$ cat src/rtl/pipeline_pkg.sv
// Shared types and constants for the instruction-fetch pipeline slice.
package pipeline_pkg;

    localparam int unsigned DEF_WIDTH   = 16;
    localparam int unsigned DEF_PCWIDTH = 16;

    localparam logic [15:0] RESETPC_DEFAULT = 16'h0000;
    localparam logic [15:0] NOP_INSTR       = 16'h0000;

    typedef enum logic [1:0] {
        FETCH = 2'd0,
        WAIT  = 2'd1,
        HOLD  = 2'd2
    } fetch_state_t;

    // Plain-vector aliases of the fetch states for legacy state registers
    localparam logic [1:0] ST_FETCH = FETCH;
    localparam logic [1:0] ST_WAIT  = WAIT;
    localparam logic [1:0] ST_HOLD  = HOLD;

endpackage

$ cat src/rtl/fetch_stage_if.sv
// Request/response bus between the fetch stage and the instruction memory.
interface fetch_stage_if
    import pipeline_pkg::*;
#(
    parameter int unsigned WIDTH   = DEF_WIDTH,
    parameter int unsigned PCWIDTH = DEF_PCWIDTH
) ();

    logic               imemReq;
    logic [PCWIDTH-1:0] imemAddr;
    logic               imemReady;
    logic               imemValid;
    logic [WIDTH-1:0]   imemData;

    modport master (
        output imemReq,
        output imemAddr,
        input  imemReady,
        input  imemValid,
        input  imemData
    );

    modport slave (
        input  imemReq,
        input  imemAddr,
        output imemReady,
        output imemValid,
        output imemData
    );

endinterface

$ cat src/rtl/ifid_register.sv
// IF/ID pipeline register; priority flush > stall > load > bubble.
module ifid_register
    import pipeline_pkg::*;
#(
    parameter int unsigned WIDTH   = DEF_WIDTH,
    parameter int unsigned PCWIDTH = DEF_PCWIDTH
) (
    input  logic               clk,
    input  logic               rst_n,
    input  logic               load,
    input  logic               stall,
    input  logic               flush,
    input  logic [WIDTH-1:0]   instr_in,
    input  logic [PCWIDTH-1:0] pc_in,
    output logic [WIDTH-1:0]   instr,
    output logic [PCWIDTH-1:0] pc,
    output logic [PCWIDTH-1:0] pc_plus1,
    output logic               valid
);

    always_ff @(posedge clk or negedge rst_n) begin
        if (!rst_n) begin
            instr    <= WIDTH'(NOP_INSTR);
            pc       <= '0;
            pc_plus1 <= '0;
            valid    <= 1'b0;
        end else if (flush) begin
            instr    <= WIDTH'(NOP_INSTR);
            pc       <= '0;
            pc_plus1 <= '0;
            valid    <= 1'b0;
        end else if (!stall) begin
            if (load) begin
                instr    <= instr_in;
                pc       <= pc_in;
                pc_plus1 <= pc_in + PCWIDTH'(1);
                valid    <= 1'b1;
            end else begin
                instr    <= WIDTH'(NOP_INSTR);
                pc       <= '0;
                pc_plus1 <= '0;
                valid    <= 1'b0;
            end
        end
    end

endmodule

$ cat src/rtl/fetch_stage.sv
// Instruction fetch: PC, single-outstanding memory request FSM, branch squash
// and a one-entry hold buffer for responses that arrive while decode is stalled.
module fetch_stage
    import pipeline_pkg::*;
#(
    parameter int unsigned        WIDTH   = DEF_WIDTH,
    parameter int unsigned        PCWIDTH = DEF_PCWIDTH,
    parameter logic [PCWIDTH-1:0] RESETPC = PCWIDTH'(RESETPC_DEFAULT)
) (
    input  logic               clk,
    input  logic               reset,
    input  logic               stallF,
    input  logic               stallD,
    input  logic               branchTakenE,
    input  logic [PCWIDTH-1:0] branchTargetE,
    fetch_stage_if.master      imem,
    output logic [WIDTH-1:0]   instrD,
    output logic [PCWIDTH-1:0] pcD,
    output logic [PCWIDTH-1:0] pcPlus1D,
    output logic               validD
);

    logic [1:0]         state_q, state_d;
    logic [PCWIDTH-1:0] pc_q, pc_d;
    logic [PCWIDTH-1:0] req_pc_q, req_pc_d;
    logic               squash_q, squash_d;
    logic [WIDTH-1:0]   hold_q, hold_d;

    logic               req_c;
    logic               ifid_load_c;
    logic [WIDTH-1:0]   ifid_instr_c;
    logic [PCWIDTH-1:0] req_pc_plus1_c;

    // Request is held low while in reset so the bus is quiet immediately.
    assign req_c          = reset && (state_q == ST_FETCH) && !stallF && !branchTakenE;
    assign req_pc_plus1_c = req_pc_q + PCWIDTH'(1);

    assign imem.imemReq  = req_c;
    assign imem.imemAddr = pc_q;

    always_ff @(posedge clk or negedge reset) begin
        if (!reset) begin
            state_q  <= ST_FETCH;
            pc_q     <= RESETPC;
            req_pc_q <= '0;
            squash_q <= 1'b0;
            hold_q   <= '0;
        end else begin
            state_q  <= state_d;
            pc_q     <= pc_d;
            req_pc_q <= req_pc_d;
            squash_q <= squash_d;
            hold_q   <= hold_d;
        end
    end

    always_comb begin
        state_d      = state_q;
        pc_d         = pc_q;
        req_pc_d     = req_pc_q;
        squash_d     = squash_q;
        hold_d       = hold_q;
        ifid_load_c  = 1'b0;
        ifid_instr_c = imem.imemData;

        case (state_q)
            ST_FETCH: begin
                if (branchTakenE) begin
                    pc_d = branchTargetE;
                end else if (req_c && imem.imemReady) begin
                    state_d  = ST_WAIT;
                    req_pc_d = pc_q;
                end
            end

            ST_WAIT: begin
                // A redirect with no response yet must swallow the later response.
                if (branchTakenE) begin
                    pc_d = branchTargetE;
                    if (imem.imemValid) begin
                        state_d  = ST_FETCH;
                        squash_d = 1'b0;
                    end else begin
                        squash_d = 1'b1;
                    end
                end else if (imem.imemValid) begin
                    if (squash_q) begin
                        squash_d = 1'b0;
                        state_d  = ST_FETCH;
                    end else begin
                        pc_d = req_pc_plus1_c;
                        if (stallD) begin
                            hold_d  = imem.imemData;
                            state_d = ST_HOLD;
                        end else begin
                            ifid_load_c = 1'b1;
                            state_d     = ST_FETCH;
                        end
                    end
                end
            end

            ST_HOLD: begin
                if (branchTakenE) begin
                    pc_d    = branchTargetE;
                    state_d = ST_FETCH;
                end else if (!stallD) begin
                    ifid_load_c  = 1'b1;
                    ifid_instr_c = hold_q;
                    state_d      = ST_FETCH;
                end
            end

            default: begin
                state_d = ST_FETCH;
            end
        endcase
    end

    ifid_register #(
        .WIDTH   (WIDTH),
        .PCWIDTH (PCWIDTH)
    ) u_ifid (
        .clk      (clk),
        .rst_n    (reset),
        .load     (ifid_load_c),
        .stall    (stallD),
        .flush    (branchTakenE),
        .instr_in (ifid_instr_c),
        .pc_in    (req_pc_q),
        .instr    (instrD),
        .pc       (pcD),
        .pc_plus1 (pcPlus1D),
        .valid    (validD)
    );

endmodule
$ cat src/flat_wrapper.sv
// flat-port wrapper written by rule: the top's interface ports become plain ports
module fetch_stage_flat import pipeline_pkg::*;
#(
    parameter int unsigned        WIDTH   = DEF_WIDTH,
    parameter int unsigned        PCWIDTH = DEF_PCWIDTH,
    parameter logic [PCWIDTH-1:0] RESETPC = PCWIDTH'(RESETPC_DEFAULT)
)
  (clk, reset, stallF, stallD, branchTakenE, branchTargetE, instrD, pcD, pcPlus1D, validD, imem_imemReq, imem_imemAddr, imem_imemReady, imem_imemValid, imem_imemData);
  fetch_stage_if #(.WIDTH(WIDTH), .PCWIDTH(PCWIDTH)) imem_i ();
  input  logic clk;
  input  logic reset;
  input  logic stallF;
  input  logic stallD;
  input  logic branchTakenE;
  input  logic [PCWIDTH-1:0] branchTargetE;
  output logic [WIDTH-1:0] instrD;
  output logic [PCWIDTH-1:0] pcD;
  output logic [PCWIDTH-1:0] pcPlus1D;
  output logic validD;
  output wire logic [$bits(imem_i.imemReq)-1:0] imem_imemReq;
  output wire logic [$bits(imem_i.imemAddr)-1:0] imem_imemAddr;
  input wire logic [$bits(imem_i.imemReady)-1:0] imem_imemReady;
  input wire logic [$bits(imem_i.imemValid)-1:0] imem_imemValid;
  input wire logic [$bits(imem_i.imemData)-1:0] imem_imemData;
  assign imem_imemReq = imem_i.imemReq;
  assign imem_imemAddr = imem_i.imemAddr;
  assign imem_i.imemReady = imem_imemReady;
  assign imem_i.imemValid = imem_imemValid;
  assign imem_i.imemData = imem_imemData;
  fetch_stage #(.WIDTH(WIDTH), .PCWIDTH(PCWIDTH), .RESETPC(RESETPC)) u_core (.clk(clk), .reset(reset), .stallF(stallF), .stallD(stallD), .branchTakenE(branchTakenE), .branchTargetE(branchTargetE), .imem(imem_i), .instrD(instrD), .pcD(pcD), .pcPlus1D(pcPlus1D), .validD(validD));
endmodule
$ cat config.mk
export PLATFORM = asap7
export DESIGN_NAME = fetch_stage_flat
export DESIGN_NICKNAME = d
export VERILOG_FILES = /design/src/rtl/pipeline_pkg.sv /design/src/rtl/fetch_stage_if.sv /design/src/rtl/ifid_register.sv /design/src/rtl/fetch_stage.sv /design/src/flat_wrapper.sv
export SDC_FILE = /design/constraint.sdc
export NUM_CORES = 1
export LEC_CHECK = 0
export ABC_AREA = 1
export BUFFER_PORTS_ARGS = -buffer_cell BUFx2_ASAP7_75t_R
export CORE_ASPECT_RATIO = 2
export CORE_UTILIZATION = 50
export CORNER = WC
export CTS_CLUSTER_DIAMETER = 5
export DETAILED_ROUTE_END_ITERATION = 16
export PLACE_DENSITY_LB_ADDON = 0.05
export SETUP_SLACK_MARGIN = 30.0
export SLEW_MARGIN = 20
export SYNTH_ARGS = -nofsm -noshare
export SYNTH_HDL_FRONTEND = slang
export SYNTH_SLANG_ARGS = --single-unit
$ cat constraint.sdc
# times in ps, capacitances in fF
create_clock -name clk -period 554 [get_ports clk]
set_clock_uncertainty 5 [all_clocks]
set_input_delay 27.7 -clock clk [delete_from_list [all_inputs] [get_ports clk]]
set_output_delay 27.7 -clock clk [all_outputs]
set_load 10 [all_outputs]
## Word level (Yosys, flattened, before mapping)

Index checks and enable logic that the tools add are counted.

- Register bits: 100
- Bits in latches: 0
- Bits in writable memories: 0
- Memory bits (read-only): 0
- Bits of input ports: 39
- Logic and storage cells: 75
- Memories kept: 0

- $add $sub $neg: 1
- Multiply operators: 0
- Divide/modulo/power cells: 0
- Magnitude comparators: 0
- Eq/ne operators: 10
- Shift-type cells: 0
- Multiplexer cells: 38
- Bitwise operators: 2
- Reductions and logical operators: 15

Operators by type and width:

| operator | count |
|---|---|
| 16-bit two-way mux | 15 |
| 16-bit case mux with 2 select lines | 1 |
| 2-bit two-way mux | 9 |
| 16-bit by 1-bit adder with 16-bit output, second input constant | 1 |
| 4-bit AND reduction | 3 |
| 1-bit two-way mux | 11 |
| 3-bit != test, second input constant | 3 |
| 2-bit != test, second input constant | 3 |
| 2-bit case mux with 3 select lines | 1 |
| 1-bit logical AND | 4 |
| 2-bit by 1-bit != test with 1-bit output, second input constant | 2 |
| 2-bit nonzero test | 2 |
| 3-bit AND reduction | 1 |
| 2-bit by 1-bit == test with 1-bit output, second input constant | 1 |
| 2-bit == test, second input constant | 1 |
| 1-bit logical NOT | 2 |
| 2-bit logical NOT | 1 |
| 1-bit inverter | 2 |
| 1-bit case mux with 2 select lines | 1 |
| 2-bit AND reduction | 1 |
| 2-bit OR reduction | 1 |

## Depth between registers and ports, before layout

Gate-level depths: netlist of run 1.

- Depth after elaboration: 8
- Depth in mapped cells: 9
- Gate-level depth less buffers: 8

## Cells and area by module

From an unflattened synthesis of run 1, not the netlist that was laid out.

- Cells, all modules: 669
- Area, all modules: 89.171 um^2

By module, submodules not included:

| module | times used | cells an instance | area each (um^2) |
|---|---|---|---|
| fetch_stage | 1 | 392 | 50.111 |
| ifid_register | 1 | 277 | 39.060 |

## Worst setup path before layout of run 1

No wires, ideal clock.

- Path kind: flip-flop to flip-flop
- Start point: register u_core.state_q[0]
- End point: register u_core.u_ifid.pc[12]
- Setup time: 41.9 ps
- Arrival time: 349.8 ps
- Slack: 157.3 ps
- Stages on the path, launching flop included: 9
- Buffers on the path: 1
- Clock period less this slack: 396.7 ps
- Cell sequence: DFFASRHQNx1 -> INVx4 -> NAND2x2 -> NOR2x2 -> NAND2x2 -> AOI21x1 -> INVx5 -> BUFx12f -> OAI22x1

- Longest elaborated chain between the ends: 5
- Elaborated cells on any way between the ends: 6
- Classes of those cells: eq/ne (2); mux (4)

RTL lines:

| element | line | source |
|---|---|---|
| start, declared | fetch_stage.sv:23 | `logic [1:0] state_q, state_d;` |
| start signal, assigned | fetch_stage.sv:49 | `state_q <= state_d;` |
| 2-bit == test / 2-bit by 1-bit == test with 1-bit output (equally long branches) | fetch_stage.sv:66 | `case (state_q)` |
| 1-bit case mux with 2 select lines * | fetch_stage.sv:66 |  |
| 16-bit two-way mux * | ifid_register.sv:33 | `if (load) begin` |
| 16-bit two-way mux * | ifid_register.sv:32 | `end else if (!stall) begin` |
| 16-bit two-way mux * | ifid_register.sv:27 | `end else if (flush) begin` |
| end signal, assigned | ifid_register.sv:35 | `pc <= pc_in;` |
| end, declared | ifid_register.sv:16 | `output logic [PCWIDTH-1:0] pc,` |

Every way passes the cells marked *; elsewhere a longest branch is shown, timed or not. The select of a mux whose other input is x is not followed.
A chain may end at the register's enable or synchronous reset.

## Final worst setup path of run 1

- Start point: register u_core.state_q[1]
- End point: register u_core.pc_q[6] (netlist: u_core.imem.imemAddr[6])

- Longest elaborated chain between the ends: 4
- Elaborated cells on any way between the ends: 10
- Classes of those cells: eq/ne (5); mux (1); reduce/logical (4)

RTL lines:

| element | line | source |
|---|---|---|
| 2-bit == test / 2-bit logical NOT (equally long branches) | fetch_stage.sv:66 |  |
| 2-bit OR reduction (no line) | -- |  |
| 2-bit by 1-bit != test with 1-bit output (no line) / 2-bit nonzero test (equally long branches) | -- |  |
| 4-bit AND reduction (no line) | -- |  |
| end signal, assigned | fetch_stage.sv:50 | `pc_q <= pc_d;` |
| end, declared | fetch_stage.sv:24 | `logic [PCWIDTH-1:0] pc_q, pc_d;` |

Several ways; a longest one is shown, not always the timed one.

==> run summary, run 1 <==
status = completed
largest net degree at the start of global routing = 80
DP HPWL = 1.25 mm
commonest non-fill, non-tap cells in the layout = 177 x BUFx2, 100 x DFFASRHQNx1, 100 x TIEHIx1, 83 x INVx1, 64 x NAND2x1
CTS sink count = 100
Crit-path slowest cell = DFFASRHQNx1
DRT Wirelength = 1.69 mm
CTS Buf Count = 9
drc violations = 0
# diodes = 0
die height = 19.8 um
Pleak = 942 nW
Setup TNS = 0 ps
Max Freq = 2130 MHz
worst slew pin tran = 220 ps
Setup CP Type = flop to flop
share of layout cells above drive strength 1 = 30.8%
DR pass1 iterations = 3
Register Area = 37.9 um2
I/O pins = 105
Slowest Stage Delay on Critical Path = 138 ps
critical path endpoint category = flop
die area = 216 um2
number of antenna-violating nets in the routed design = 0
site row count = 65
Finish-stage setup viols = 0
peak supply drop = 1510 uV
gr ovfl total = 0
RSZ-0062 raised after global routing = false
hold path startpoint = imem_imemData[0]
Crit path required time = 619 ps
power consumption = 0.388 mW
H-tree levels = 3
Area growth, synth to finish = 25.4%
WL/cell = 1.83 um
core area = 155 um2
Yosys reg bits = 100
vias in the first global route = 5,477
routed via count = 5,445
Critical Path Source Type = flop
register area share after synthesis = 47.9%
Slew headroom = 31.4%
first-pass GRT wire length = 2.70 mm
most frequent CP cell = NAND2x2
Final Max Tran Viols = 0
nets = 831
initial DRC count = 100
final estimated routing congestion in global placement = 0.559
Post-Syn Area per Cell = 0.149 um2
Crit Path Max Fanout = 22
clk buf depth = 2
Initial Util = 50.9%
Netlist cell types = 31
Multi-input gate area = 33.5 um2
Post-Synthesis Cells = 532
clock slew at reported path FFs = 44 ps
die width = 10.9 um
Max Cap Viol = 0
Filler cells = 863
Netlist Area Pre-Place = 79.2 um2
Clock Latency Late Sink = 97 ps
crit share post-route = 84.6%
Root Buffer = BUFx4
Final min period = 469 ps
CP cell instances = NAND2x2, NOR2x2, NAND2x2, NAND2x2, NAND2x2, NOR2x1, AOI21x1
Global Route Usage Sum = 9.88%
Pwr per Cell Area = 3910 nW/um2
Final Hold Viols = 0
CTS tree = done
synth warn = 1
fin util = 63.9%
post-DR vias/cell = 5.88
IO Port Bufs = 104
CP Launch Point = u_core.state_q[1]$_DFFE_PN0P_
worst hold path class = primary input to flop
R2R Path Start = u_core.state_q[1]$_DFFE_PN0P_
most common cell after layout, fill and taps aside = BUFx2
WP data arrival = 533 ps
==> worst max-delay path, delay by kind of cell (launching register included) <==
kind	cells	cell delay [ps]
simple gates	6	271
flops	1	138
compound gates	1	24
==> per-layer routing <==
layer | wire, um | GRT usage (%)
M7 | 0 | 0
M6 | 0 | 0
M5 | 77 | 3.42
M4 | 83 | 2.17
M3 | 987 | 23.7
M2 | 545 | 18.2
==> per-stage QoR <==
stage	hold WS [ps]	cells	setup WS, ps	area, um2
floorplan	-5.55	631	157	83.5
global placement	43.1	838	94.5	91.8
detailed placement	44.7	838	87.6	91.8
CTS	0.231	914	83.8	97.9
global route	0.0960	926	63.6	99.2
finish	4.74	926	85.2	99.2
==> cells in the mapped netlist <==
cell type / instances / share of area [%]
AO22x2: 10 / 1.8
NAND2x2: 5 / 0.92
OA21x2: 3 / 0.39
NOR2x1: 49 / 5.4
TIEHIx1: 1 / 0.055
OAI22x1: 31 / 5.7
DFFASRHQNx1: 100 / 48
INVx3: 1 / 0.092
OAI21x1: 47 / 6.9
BUFx3: 9 / 0.99
INVx5: 1 / 0.13
BUFx12f: 3 / 0.99
OR2x4: 1 / 0.15
AND3x1: 3 / 0.33
BUFx6f: 6 / 1.1
INVx1: 83 / 4.6
AND2x2: 7 / 0.77
BUFx2: 13 / 1.2
NAND3x1: 13 / 2.6
NOR3x1: 1 / 0.20
INVx2: 2 / 0.15
BUFx4f: 2 / 0.29
XOR2x2: 6 / 1.2
AO21x1: 49 / 5.4
AND4x2: 1 / 0.15
NOR2x2: 6 / 1.1
INVx4: 1 / 0.11
XNOR2x2: 2 / 0.41
AOI21x1: 11 / 1.6
BUFx5: 1 / 0.15
NAND2x1: 64 / 7.1
==> where the power goes <==
| group | total (mW) | internal [mW] | switching (mW) |
|---|---|---|---|
| clock | 0.0950 | 0.0403 | 0.0547 |
| sequential | 0.173 | 0.148 | 0.0246 |
| combinational | 0.120 | 0.0471 | 0.0726 |
==> cells by family after synthesis <==
logic type | share of synthesized area [%]
simple gates | 18.7
buf+inv | 9.80
compound gates | 21.9
other cells | 0.0552
flops | 47.9
xor+xnor | 1.62
==> flip-flops by register name (all words and copies together) (netlist names) <==
name                    flops
u_core.hold_q              16
u_core.imem.imemAddr       16
u_core.req_pc_q            16
u_core.squash_q             1
u_core.state_q              2
u_core.u_ifid.instr        16
u_core.u_ifid.pc           16
u_core.u_ifid.pc_plus1     16
u_core.u_ifid.valid         1
==> path summary, 6_finish.rpt <==
kind	to	slack, ps	cells past startpoint
setup / recovery	u_core.imem.imemAddr[6]$_DFFE_PN0P_	85	7
hold / removal	u_core.hold_q[0]$_DFFE_PN0P_	5	4
setup reg to reg	u_core.imem.imemAddr[6]$_DFFE_PN0P_	85	7
hold reg to reg	u_core.u_ifid.pc_plus1[4]$_DFFE_PN0P_	77	1
max in group asynchronous	u_core.imem.imemAddr[7]$_DFFE_PN0P_	386	6
min in group asynchronous	u_core.hold_q[11]$_DFFE_PN0P_	9	4
==> timing repair <==
action,in CTS,in global routing
endpoints found under the setup margin,0,0
hold endpoints to repair,74,44
hold buffers,61,10
setup buffers,0,0
gates resized for setup,0,0
==> cell type report <==
class	count	area share, %
flip-flops and latches	100	38.2
multi-input cells	309	33.7
repair buffers	184	14.1
tie cells	100	4.41
inverters	88	4.04
well taps	130	3.82
clock buffers	12	1.48
clock inverters	3	0.235
(Power assumes the default switching activity.)
==> run 2, diff against run 1 <==
Clock period 554 ps to 450 ps, I/O delays scaled along.
==> run 2 against run 1 <==
  * The flow now finishes with violations (hold timing)
  * Via count grew 2.8%
  * Power grew 25%
  * Die area is the same
  * Setup slack lost 49 ps
  * First-iteration DRC count shrank 27%
  * Worst hold slack lost 5.0 ps
  * Sequential power grew 20%
  * Critical endpoint is now u_core.u_ifid.pc[4]$_DFFE_PN0P_
  * Global-route usage grew 0.27 points
  * Highest routed layer unchanged
  * Fmax grew 13%
==> run summary, run 2 (synthesis results as in run 1) <==
vias in the first global route = 5,636
# diodes = 0
die height = 19.8 um
Crit-path slowest cell = DFFASRHQNx1
Area growth, synth to finish = 27.7%
Max Cap Viol = 0
critical path depth = 7
CTS Buf Count = 9
Global Route Usage Sum = 10.1%
Non-Filler Instances = 952
Crit Path Max Fanout = 37
status = finished with violations
Pleak = 976 nW
drc violations = 0
CTS tree = done
DRT Wirelength = 1.74 mm
P_int = 0.292 mW
final estimated routing congestion in global placement = 0.557
Setup TNS = 0 ps
worst hold path class = primary input to asynchronous set/reset pin
power consumption = 0.483 mW
Worst path top cell family by delay = flip-flops
first-pass GRT wire length = 2.75 mm
Finish-stage setup viols = 0
core area = 155 um2
RSZ-0062 raised after global routing = false
Max Freq = 2410 MHz
M3 wire length = 1.05 mm
worst slew pin tran = 221 ps
Setup WS post-layout = 35.7 ps
critical path endpoint category = flop
CTS sink count = 100
Setup CP Type = flop to flop
Multi-input gate area = 33.5 um2
I/O pins = 105
clock slew at reported path FFs = 45 ps
die width = 10.9 um
site row count = 65
Critical Path Source Type = flop
Pwr per Cell Area = 4780 nW/um2
number of antenna-violating nets in the routed design = 0
WL/cell = 1.82 um
die area = 216 um2
wire length on M2 = 529 um
H-tree levels = 3
clock share of power = 24.0%
DP Cell Count = 855
initial DRC count = 73
most common cell after layout, fill and taps aside = BUFx2
final hold slack = -0.289 ps
gr ovfl total = 0
largest net degree at the start of global routing = 74
CP bufs+invs = 2
routed via count = 5,599
peak supply drop = 1840 uV
most frequent CP cell = NAND2x2
Clock Latency Late Sink = 98 ps
Initial Util = 50.9%
CP cell instances = INVx4, NAND2x2, NOR2x2, NAND2x2, AOI21x1, INVx6, OAI22x1
Crit path required time = 506 ps
Slew headroom = 30.9%
commonest non-fill, non-tap cells in the layout = 199 x BUFx2, 100 x DFFASRHQNx1, 100 x TIEHIx1, 83 x INVx1, 64 x NAND2x1
Register Area = 37.9 um2
failing checks = hold timing
clk buf depth = 2
WL M4 = 84 um
switch share = 39.5%
combinational cell fraction of total power = 33.2%
Final min period = 414 ps
DP HPWL = 1.31 mm
Filler cells = 850
fin util = 65.1%
nets = 856
Slowest Stage Delay on Critical Path = 123 ps
share of layout cells above drive strength 1 = 33.0%
Root Buffer = BUFx4
Final Hold Viols = 2
Flop pwr share = 42.8%
Post-Place Worst Slack = 36.9 ps
NetSw = 0.191 mW
DR pass1 iterations = 4
Final Max Tran Viols = 0
IO Port Bufs = 104
post-DR vias/cell = 5.88
WP data arrival = 470 ps
cell count of the worst reg-to-reg path = 7
crit share post-route = 92.1%
==> run 2: cell types whose count changed in the layout (fill, tap and decap cells not counted), sizes merged <==
cell / change
INV: +2
BUF: +24
==> run 2: path summary, 6_finish.rpt <==
check	startpoint	endpoint	slack, ps
max	u_core.state_q[0]$_DFFE_PN0P_	u_core.u_ifid.pc[4]$_DFFE_PN0P_	36
min	reset	u_core.u_ifid.pc_plus1[15]$_DFFE_PN0P_	-0.3
max reg2reg	u_core.state_q[0]$_DFFE_PN0P_	u_core.u_ifid.pc[4]$_DFFE_PN0P_	36
min reg2reg	u_core.u_ifid.pc[9]$_DFFE_PN0P_	u_core.u_ifid.pc[9]$_DFFE_PN0P_	77
max in group asynchronous	reset	u_core.u_ifid.pc_plus1[4]$_DFFE_PN0P_	202
min in group clk	branchTakenE	u_core.squash_q$_DFFE_PN0P_	9
==> run 2: routing by layer <==
metal / vias up / share of wire, % / GRT usage, %
M6: 0 / 0 / 0
M2: 3108 / 30 / 17.8
M7: - / 0 / 0
M3: 258 / 60 / 25.0
M1: 2157 / - / -
M4: 76 / 4.8 / 2.30
M5: 0 / 4.4 / 3.57
==> run 2: metrics by stage <==
step	hold slack [ps]	instance area, um2
6_report	-0.289	101
3_5_place_dp	57.6	93.2
5_1_grt	-0.115	101
2_1_floorplan	-10.7	83.5
4_1_cts	0.368	100
3_3_place_gp	57.5	93.2
==> run 2: area by class of cell <==
cell class	instances	share of cell area, %
timing repair buffer	209	15.7
tap	130	3.75
tie	100	4.33
multi-input combinational	309	33.1
sequential	100	37.5
clock inverter	5	0.389
clock buffer	11	1.31
inverter	88	3.98
==> run 2: timing repair <==
action,in CTS,in global routing
setup buffers,0,4
hold endpoints to repair,78,2
resized for setup,0,2
endpoints found under the setup margin,0,66
hold buffers,74,2
==> run 2: power groups by stage <==
stage,Clock [mW],Combinational [mW],Sequential (mW)
2_1_floorplan,0,0.129,0.203
3_3_place_gp,0,0.148,0.212
3_5_place_dp,0,0.149,0.212
4_1_cts,0.117,0.158,0.208
5_1_grt,0.124,0.168,0.208
6_report,0.116,0.161,0.207
==> run 2: worst reg2reg max path, stage delays in order (launching register included) <==
cell and delay [ps]:
DFFASRHQNx1 123, INVx4 28, NAND2x2 25, NOR2x2 22, NAND2x2 25, AOI21x1 44, INVx6 59, OAI22x1 47
==> run 3, diff against run 2 <==
Settings changed: BUFFER_PORTS_ARGS -buffer_cell BUFx2_ASAP7_75t_R to -buffer_cell BUFx3_ASAP7_75t_R, SKIP_LAST_GASP from default to 1.
==> run 3 against run 2 <==
  * The flow now finishes without violations
  * Die area is the same
  * Critical path depth increased by 2
  * Combinational power rose by 7%
  * Core utilization up 1.1 points
  * Final area grew 1.7%
  * Final cell count did not move
  * First-iteration DRC count up 23%
  * Global-route usage fell by 0.077 points
  * Clock power rose by 12%
  * Sequential share of layout area down 0.63 points
  * Flip-flop and latch count stayed put
  * Largest power group unchanged
  * Highest routed layer unchanged
==> run summary, run 3 (synthesis results as in run 1) <==
Worst path top cell family by delay = simple AND/OR/NAND/NOR gates
Post-Place Worst Slack = 34.6 ps
Clock Latency Late Sink = 98 ps
Finish-stage setup viols = 0
CP cell instances = INVx4, NAND2x2, NOR2x2, NAND2x2, NOR2x2, BUFx12f, NOR2x1, AO21x1, BUFx2
Crit Path Max Fanout = 17
WL/cell = 1.84 um
Slew headroom = 21.4%
Pwr per Cell Area = 4960 nW/um2
CTS sink count = 100
initial DRC count = 90
Max Freq = 2460 MHz
share of layout cells above drive strength 1 = 33.0%
CTS tree = done
P_int = 0.318 mW
Initial Util = 50.9%
drc violations = 0
die area = 216 um2
number of antenna-violating nets in the routed design = 0
Setup TNS = 0 ps
Critical Path Source Type = flop
post-DR vias/cell = 5.98
vias in the first global route = 5,590
critical path endpoint category = flop
Crit path required time = 512 ps
CP Launch Point = u_core.state_q[0]$_DFFE_PN0P_
final estimated routing congestion in global placement = 0.566
DP HPWL = 1.32 mm
capturing point of the worst reg2reg path = u_core.hold_q[1]$_DFFE_PN0P_
Max Cap Viol = 0
I/O pins = 105
RSZ-0062 raised after global routing = true
# diodes = 0
clock share of power = 25.5%
Final Hold Viols = 0
site row count = 65
R2R Path Start = u_core.state_q[0]$_DFFE_PN0P_
Root Buffer = BUFx4
cell count of the worst reg-to-reg path = 9
crit share post-route = 90.3%
power consumption = 0.511 mW
fin util = 66.2%
Area growth, synth to finish = 29.9%
nets = 857
peak supply drop = 2100 uV
DR pass1 iterations = 4
combinational cell fraction of total power = 33.8%
routed via count = 5,690
Setup CP Type = flop to flop
core area = 155 um2
Global Route Usage Sum = 10.1%
die height = 19.8 um
Final Max Tran Viols = 0
clk buf depth = 2
DRT Wirelength = 1.75 mm
Slowest Stage Delay on Critical Path = 110 ps
NetSw = 0.191 mW
Flop pwr share = 40.6%
final hold slack = 4.28 ps
largest net degree at the start of global routing = 73
die width = 10.9 um
switch share = 37.4%
WP data arrival = 468 ps
Pleak = 1070 nW
gr ovfl total = 0
commonest non-fill, non-tap cells in the layout = 106 x BUFx3, 100 x DFFASRHQNx1, 100 x TIEHIx1, 98 x BUFx2, 83 x INVx1
H-tree levels = 3
Final min period = 406 ps
most common cell after layout, fill and taps aside = BUFx3
clock slew at reported path FFs = 40 ps
IO Port Bufs = 104
Crit-path slowest cell = DFFASRHQNx1
worst slew pin tran = 252 ps
worst hold path class = primary input to asynchronous set/reset pin
CTS Buf Count = 9
Worst R2R Setup Slack = 44 ps
status = completed
CP bufs+invs = 3
first-pass GRT wire length = 2.76 mm
Setup WS post-layout = 43.5 ps
## run 3: changes by cell type in the layout (fill, tap and decap cells not counted), sizes merged
cell  before  now
BUF      220  224
INV       93   89
## run 3: tightest hold or removal path, delay by kind of cell
family,cells,cell delay [ps]
buffers and inverters,3,140
## run 3: final cells by class
type                    count  area, um2
fillers                   859       52.6
multi-input cells         309       33.5
well taps                 130       3.79
clock buffers              14       1.91
repair buffers            210       17.3
inverters                  88       4.01
flip-flops and latches    100       37.9
tie cells                 100       4.37
clock inverters             1      0.102
## run 3: what timing repair did
item                                    CTS  global route
hold endpoints to repair                 79             1
setup buffers                             1             1
hold buffers                             77             1
resized for setup                         0             2
gates cloned                              0             1
endpoints found under the setup margin    1            12
pin swaps                                 0             2
## run 3: worst max-delay path by stage
| stage | cells after the start | endpoint |
|---|---|---|
| after floorplan | 8 | u_core.u_ifid.pc[12]$_DFFE_PN0P_ |
| after global placement | 9 | u_core.imem.imemAddr[6]$_DFFE_PN0P_ |
| after detailed placement | 9 | u_core.imem.imemAddr[6]$_DFFE_PN0P_ |
| after CTS | 9 | u_core.hold_q[0]$_DFFE_PN0P_ |
| after global routing | 9 | u_core.hold_q[15]$_DFFE_PN0P_ |
| final | 9 | u_core.hold_q[1]$_DFFE_PN0P_ |
## run 3: power by group through the flow
stage               registers, mW  clock network (mW)  logic [mW]
floorplan                   0.203                   0       0.129
global placement            0.212                   0       0.151
detailed placement          0.212                   0       0.153
CTS                         0.207               0.131       0.172
global route                0.209               0.137       0.181
finish                      0.207               0.130       0.173
## run 3: metrics by stage
step / instance area, um2 / std cells
2_1_floorplan: 83.5 / 631
3_3_place_gp: 94.8 / 856
3_5_place_dp: 94.8 / 856
4_1_cts: 102 / 949
5_1_grt: 103 / 952
6_report: 103 / 952
## run 3: routing by layer
layer | track usage (%) | wire (um)
M2 | 18.1 | 521
M3 | 25.0 | 1060
M4 | 1.87 | 110
M5 | 3.17 | 66
M6 | 0 | 0
M7 | 0 | 0
